--- config.mk ---
export PLATFORM = ihp-sg13g2
export DESIGN_NAME = lab1_imul_resp_accum
export DESIGN_NICKNAME = d
export VERILOG_FILES = /design/src/rtl/lab1_imul_accum_pkg.sv /design/src/rtl/lab1_imul_resp_accum_dpath.sv /design/src/rtl/lab1_imul_resp_accum.sv
export SDC_FILE = /design/constraint.sdc
export NUM_CORES = 1
export LEC_CHECK = 0
export BUFFER_PORTS_ARGS = -buffer_cell sg13g2_buf_2
export CAP_MARGIN = 5
export CORE_ASPECT_RATIO = 0.8
export CORE_MARGIN = 20
export CORE_UTILIZATION = 32
export DETAILED_ROUTE_END_ITERATION = 10
export GPL_ROUTABILITY_DRIVEN = 1
export PLACE_DENSITY_LB_ADDON = 0.2
export SYNTH_ARGS = -nofsm -noshare
export SYNTH_HDL_FRONTEND = slang
export SYNTH_SLANG_ARGS = --single-unit
--- constraint.sdc ---
create_clock -name clk -period 1.9 [get_ports clk]
set_input_delay 0 -clock clk [delete_from_list [all_inputs] [get_ports clk]]
set_output_delay 0 -clock clk [all_outputs]
set_load 0.02 [all_outputs]
--- src/rtl/lab1_imul_accum_pkg.sv ---
// ---------------------------------------------------------------------------
// lab1_imul_accum_pkg
//   Shared definitions for the multiplier response accumulator:
//   the controller state encoding and the default widths.
//   Imported by lab1_imul_resp_accum and lab1_imul_resp_accum_dpath.
// ---------------------------------------------------------------------------
package lab1_imul_accum_pkg;

    // Default widths: 32-bit products/sum, 8-bit run length.
    localparam int P_NBITS     = 32;
    localparam int P_LEN_NBITS = 8;

    // Controller states. Encoding 2'b11 is unused and treated as illegal.
    typedef enum logic [1:0] {
        ST_IDLE  = 2'd0,
        ST_ACCUM = 2'd1,
        ST_DONE  = 2'd2
    } state_t;

endpackage

--- src/rtl/lab1_imul_resp_accum_dpath.sv ---
// ---------------------------------------------------------------------------
// lab1_imul_resp_accum_dpath
//   Datapath of the response accumulator: running sum, sticky carry-out
//   flag and the run-length down-counter.
//
//   Ports
//     clk           in   clock, rising edge
//     reset         in   asynchronous active-low reset
//     cfg_len       in   run length, loaded on cnt_ld
//     in_msg        in   product to accumulate on sum_en
//     sum_clr       in   clear sum and ovf
//     sum_en        in   sum <= sum + in_msg, ovf |= carry
//     cnt_ld        in   remain <= cfg_len
//     cnt_dec       in   remain <= remain - 1
//     remain_is_one out  remain == 1 (current product is the last one)
//     len_is_zero   out  cfg_len == 0 (empty run)
//     sum           out  registered sum
//     ovf           out  registered sticky carry flag
// ---------------------------------------------------------------------------
module lab1_imul_resp_accum_dpath
    import lab1_imul_accum_pkg::*;
#(
    parameter int p_nbits     = P_NBITS,
    parameter int p_len_nbits = P_LEN_NBITS
) (
    input  logic                   clk,
    input  logic                   reset,
    input  logic [p_len_nbits-1:0] cfg_len,
    input  logic [p_nbits-1:0]     in_msg,
    input  logic                   sum_clr,
    input  logic                   sum_en,
    input  logic                   cnt_ld,
    input  logic                   cnt_dec,
    output logic                   remain_is_one,
    output logic                   len_is_zero,
    output logic [p_nbits-1:0]     sum,
    output logic                   ovf
);

    logic [p_nbits-1:0]     sum_q;
    logic                   ovf_q;
    logic [p_len_nbits-1:0] remain_q;
    logic [p_nbits:0]       add_full;

    // One extra bit so the MSB is the unsigned carry-out of the add.
    assign add_full = {1'b0, sum_q} + {1'b0, in_msg};

    always_ff @(posedge clk or negedge reset) begin
        if (!reset) begin
            sum_q <= '0;
            ovf_q <= 1'b0;
        end else if (sum_clr) begin
            sum_q <= '0;
            ovf_q <= 1'b0;
        end else if (sum_en) begin
            sum_q <= add_full[p_nbits-1:0];
            ovf_q <= ovf_q | add_full[p_nbits];
        end
    end

    always_ff @(posedge clk or negedge reset) begin
        if (!reset) begin
            remain_q <= '0;
        end else if (cnt_ld) begin
            remain_q <= cfg_len;
        end else if (cnt_dec) begin
            remain_q <= remain_q - p_len_nbits'(1);
        end
    end

    assign remain_is_one = (remain_q == p_len_nbits'(1));
    assign len_is_zero   = (cfg_len == '0);
    assign sum           = sum_q;
    assign ovf           = ovf_q;

endmodule

--- src/rtl/lab1_imul_resp_accum.sv ---
// ---------------------------------------------------------------------------
// lab1_imul_resp_accum
//   Consumes the multiplier response stream: takes a run length on the cfg
//   port, accepts exactly that many products on the in port, then presents
//   their sum (mod 2^p_nbits) plus a sticky carry flag on the out port.
//
//   Handshakes: every port transfers on a rising edge where val && rdy.
//   rdy/val outputs here come from state only and never look at the
//   partner's val/rdy; only the current state's rdy or val is ever high.
//
//   Ports
//     clk       in   clock, rising edge
//     reset     in   asynchronous active-low reset
//     cfg_val   in   run length valid
//     cfg_rdy   out  ready for run length (IDLE)
//     cfg_len   in   products in this run, 0 legal
//     in_val    in   product valid
//     in_rdy    out  ready for product (ACCUM)
//     in_msg    in   product
//     out_val   out  sum valid (DONE)
//     out_rdy   in   sink ready
//     out_msg   out  sum, zero outside DONE
//     out_ovf   out  sticky carry flag, zero outside DONE
//     dbg_state out  current controller state encoding
// ---------------------------------------------------------------------------
module lab1_imul_resp_accum
    import lab1_imul_accum_pkg::*;
#(
    parameter int p_nbits     = P_NBITS,
    parameter int p_len_nbits = P_LEN_NBITS
) (
    input  logic                   clk,
    input  logic                   reset,
    input  logic                   cfg_val,
    output logic                   cfg_rdy,
    input  logic [p_len_nbits-1:0] cfg_len,
    input  logic                   in_val,
    output logic                   in_rdy,
    input  logic [p_nbits-1:0]     in_msg,
    output logic                   out_val,
    input  logic                   out_rdy,
    output logic [p_nbits-1:0]     out_msg,
    output logic                   out_ovf,
    output logic [1:0]             dbg_state
);

    state_t             state, state_next;
    logic               sum_clr, sum_en, cnt_ld, cnt_dec;
    logic               remain_is_one, len_is_zero;
    logic [p_nbits-1:0] sum;
    logic               ovf;

    lab1_imul_resp_accum_dpath #(
        .p_nbits     (p_nbits),
        .p_len_nbits (p_len_nbits)
    ) u_dpath (
        .clk           (clk),
        .reset         (reset),
        .cfg_len       (cfg_len),
        .in_msg        (in_msg),
        .sum_clr       (sum_clr),
        .sum_en        (sum_en),
        .cnt_ld        (cnt_ld),
        .cnt_dec       (cnt_dec),
        .remain_is_one (remain_is_one),
        .len_is_zero   (len_is_zero),
        .sum           (sum),
        .ovf           (ovf)
    );

    always_ff @(posedge clk or negedge reset) begin
        if (!reset) begin
            state <= ST_IDLE;
        end else begin
            state <= state_next;
        end
    end

    always_comb begin
        state_next = state;
        cfg_rdy    = 1'b0;
        in_rdy     = 1'b0;
        out_val    = 1'b0;
        out_msg    = '0;
        out_ovf    = 1'b0;
        sum_clr    = 1'b0;
        sum_en     = 1'b0;
        cnt_ld     = 1'b0;
        cnt_dec    = 1'b0;
        case (state)
            ST_IDLE: begin
                cfg_rdy = 1'b1;
                if (cfg_val) begin
                    sum_clr    = 1'b1;
                    cnt_ld     = 1'b1;
                    state_next = len_is_zero ? ST_DONE : ST_ACCUM;
                end
            end
            ST_ACCUM: begin
                in_rdy = 1'b1;
                if (in_val) begin
                    sum_en  = 1'b1;
                    cnt_dec = 1'b1;
                    if (remain_is_one) begin
                        state_next = ST_DONE;
                    end
                end
            end
            ST_DONE: begin
                // cfg_rdy stays low here even when out fires, so a new run
                // can only start the cycle after the sum is taken.
                out_val = 1'b1;
                out_msg = sum;
                out_ovf = ovf;
                if (out_rdy) begin
                    state_next = ST_IDLE;
                end
            end
            default: begin
                state_next = ST_IDLE;
                cfg_rdy    = 1'bx;
                in_rdy     = 1'bx;
                out_val    = 1'bx;
                out_msg    = 'x;
                out_ovf    = 1'bx;
                sum_clr    = 1'bx;
                sum_en     = 1'bx;
                cnt_ld     = 1'bx;
                cnt_dec    = 1'bx;
            end
        endcase
    end

    assign dbg_state = state;

endmodule

==> results.md <==
* TritonCTS buffer count at 9
* Grt Metal3 use at between 10 and 15%
* Skew final at 4.49 ps
* Commonest cells after routing, fill and taps aside: buf_2 (93), buf_1 (88), o21ai_1 (70)
* Worst-path cell chain: and2_2 > nor4_2 > and3_1 > nor2_1 > a221oi_1 > a22oi_1 > or4_2 > a22oi_1 > nor3_2 > xor2_1 > a21o_1 > mux2_1
* Cell Area, Synth at 7240 µm²
* Via density at 5.85
* Ratio of cells with drive above 1 in the final layout at a little over a fifth
* Die ar. at 36,300 µm²
* Failing checks: negative setup slack
* Max-fanout violation count at 0
* Worst Min Path Start: cfg_len[3]
* Initial Util at about 34%
* Critical-path maximum fanout at 3
* Synthesized Nets at between 600 and 700
* Gr usage total at just over 6%
* Placed insts at 673
* Cell at the slowest stage of the critical path: or4_2
* Critical setup path kind: register to register
* Layout Nets at about 740
* Flop pwr share at about two fifths
* 1st-iter DRT viols at 141
* Largest family of logic cells by synthesized area: simple AND/OR/NAND/NOR gates
* Startpoint types: register
* Critical path arrival at 2060 ps
* Setup TNS at -422 ps
* CTS tree: built
* XOR/XNOR share of the synthesized area at under 10%
* Design Power at between 0.004 and 0.005 W
* Combinational fraction of design power at 46.2%
* Core ar. at 21,600 µm²
* Largest net degree at the start of global routing at 9
* Max stage delay on crit path at approximately 300 ps
* Slew @ Worst Pin at slightly above 400 ps
* Port bufs at 82
* Final count of pins violating max slew at 0
* Die Height at 175 µm
* YS warnings at 1
* Worst R2R Path Depth at 12
* Final core utilization at 38.8%
* Clk Latency, worst-skew pair at ~180 ps
* Initial antenna violation count at 0
* Vias at slightly above 4,000
* Final hold vios at 0
* Fmax at 0.499 GHz
* Area delta synth->final at 15.6%
* Clk buf depth at 2
* Leakage power at ~850 nW
* Sw power at around 0.0018 W
* Fillers at about 1,500
* Switch share at a little under two fifths
* Reg-to-reg endpoint: u_dpath.sum[30]$_DFFE_PN0P_
* Most area-consuming cells after synthesis: dfrbpq_1 (29%), o21ai_1 (8.8%), nand2_1 (6.3%), and2_1 (5.9%), nor2_1 (4.6%)
* Hold Crit Endpoint: u_dpath.remain_q[3]$_DFFE_PN0P_
* Synth Register Bits at 43
* Pint at roughly 0.0031 W
* Seq/Total Area, Yosys at a little under 30%
* Cell taking the most area after synthesis: dfrbpq_1
* Period minus WS final at approximately 2000 ps
* Post-synthesis mux area share at less than 1%
* H-tree Lvls at 3
* Clock power frac at approximately 13%
* Yosys top cell area share at between 20 and 30%
* Io pins at just over 80
* Hpwl dp at approximately 14,000 µm
* HP Class: input pin to register
* Ant diodes at 0
* Register Area at about 2100 µm²
* Routed WL per cell at roughly 24 µm
* Average cell area after synthesis at around 13 µm²
* Placer congestion estimate at around 0.52
* CP required at about 2000 ps
* Clk slew on worst S/H paths at 30 ps
* Count of final setup violators at 9
* Die X at 208 µm
* Most common cell after layout, fill and taps aside: buf_2
* Post-DRT Antenna Nets at 0
* Clock sink count at 43
* VDD IR max at 0.00602 V
* Post-synthesis compound-gate area fraction at 19.8%
* Vias in the first global route at between 4,000 and 5,000
* Status: complete, but fails checks
* Synthesized instance count at about 560
* CP most frequent cell: a22oi_1
* PwrDens at approximately 580 nW/µm²
* Simple logic cell fraction of the synthesized area at approximately 33%
* Critical path startpoint: u_dpath.sum[16]$_DFFE_PN0P_
* GR Overflow Total at 0
* Reg-to-reg slack, setup at -100 ps
* Worst slew margin at approximately 83%
* Worst r2r src: u_dpath.sum[16]$_DFFE_PN0P_
* Hold WS at between 20 and 30 ps
* Post-Layout Cell Count at around 700
* Multi-input gate area at roughly 4400 µm²
* Taps Inserted at 0
* Post-synthesis cell type count at 38
* Routing usage on Metal4 at 0%
* CP endpoint kind: register
* Worst setup margin at -103 ps
* Fin crit share at 105%
* RSZ-0062 raised after global routing: yes
* Root Driver: buf_8
* Routed wire length at 17,000 µm
* First-pass GRT wire length at roughly 26,000 µm
* Hold depth at 3
* GRT Metal2 Usage at 14.1%
* Drt first pass iters at 4
* Most Used Layer, Global Route: Metal2
* Row Count at 34
* Max Cap Viol at 0
* DRC Markers at 0
metrics by stage:
| stage | cell area, µm² | worst slack, ps |
|---|---|---|
| after global routing | 8370 | -199 |
| after detailed placement | 7940 | -84.8 |
| final | 8370 | -103 |
| after floorplan | 7240 | 15.0 |
| after global placement | 7940 | -39.5 |
| after CTS | 8240 | -77.2 |
worst max path at each step:
stage | cells past startpoint | to | slack, ps
after global routing | 15 | u_dpath.sum[25]$_DFFE_PN0P_ | -200
after detailed placement | 13 | u_dpath.sum[25]$_DFFE_PN0P_ | -80
final | 12 | u_dpath.sum[30]$_DFFE_PN0P_ | -100
after CTS | 12 | u_dpath.sum[30]$_DFFE_PN0P_ | -80
after floorplan | 13 | u_dpath.sum[30]$_DFFE_PN0P_ | 20
after global placement | 12 | u_dpath.sum[30]$_DFFE_PN0P_ | -40
layout make-up:
class	instances	area share, %
clock buffers	9	2.54
clock inverters	5	0.325
flip-flops and latches	43	25.3
repair buffers	183	18.2
inverters	23	1.50
multi-input cells	439	52.2
metal layers:
metal / vias to the layer above / routed length (µm)
Metal4: 2 / 244
Metal1: 2202 / -
Metal3: 55 / 8180
Metal5: - / 4
Metal2: 1851 / 8540
registers in the layout, indices dropped and copies added, names as in the netlist:
signal and count:
u_dpath.remain_q 8, u_dpath.sum 32, dbg_state 2, u_dpath.ovf 1
worst max-delay path: cells and delay by family (launching register included):
family / cells / cell delay [ps]
multiplexers: 1 / 110
flip-flops: 1 / 190
AND/OR/NAND/NOR: 6 / 850
AO/OA/AOI/OAI: 4 / 640
XOR/XNOR: 1 / 110
power by group through the flow:
stage                     sequential (W)  clock [W]  combinational (W)
final                            0.00199   0.000627            0.00225
after floorplan                  0.00187          0            0.00177
after CTS                        0.00198   0.000643            0.00222
after global placement           0.00198          0            0.00215
after detailed placement         0.00199          0            0.00218
after global routing             0.00203   0.000682            0.00251
cells by family after synthesis:
logic type / Yosys count
AOI/OAI and AO/OA: 142
xor gates and xnor gates: 34
DFF: 43
muxes: 2
and+or+nand+nor: 261
buffers and inverters: 76
Yosys cell counts:
cell type  number
a21o_1         15
a21oi_1        31
a21oi_2         4
a221oi_1        9
a22oi_1        13
and2_1         47
and2_2          2
and3_1          3
and4_1          1
buf_1          22
buf_16          1
buf_2           8
buf_4          12
buf_8          10
dfrbpq_1       43
inv_1          23
mux2_1          2
nand2_1        63
nand2_2         4
nand2b_1        4
nand3_1        17
nand3b_1        3
nand4_1         8
nor2_1         46
nor2b_1         9
nor2b_2         1
nor3_1         13
nor3_2          2
nor4_1          6
nor4_2          3
o21ai_1        70
or2_1          10
or2_2           7
or3_1           7
or3_2           4
or4_2           1
xnor2_1        23
xor2_1         11
repair_timing:
action / 4_1_cts / 5_1_grt
hold endpoints to repair: 1 / 0
pin swaps: 13 / 36
resized for setup: 5 / 15
endpoints found under the setup margin: 9 / 17
hold buffers: 1 / 0
setup buffers: 4 / 10
Power figures use the tool's default switching activity.
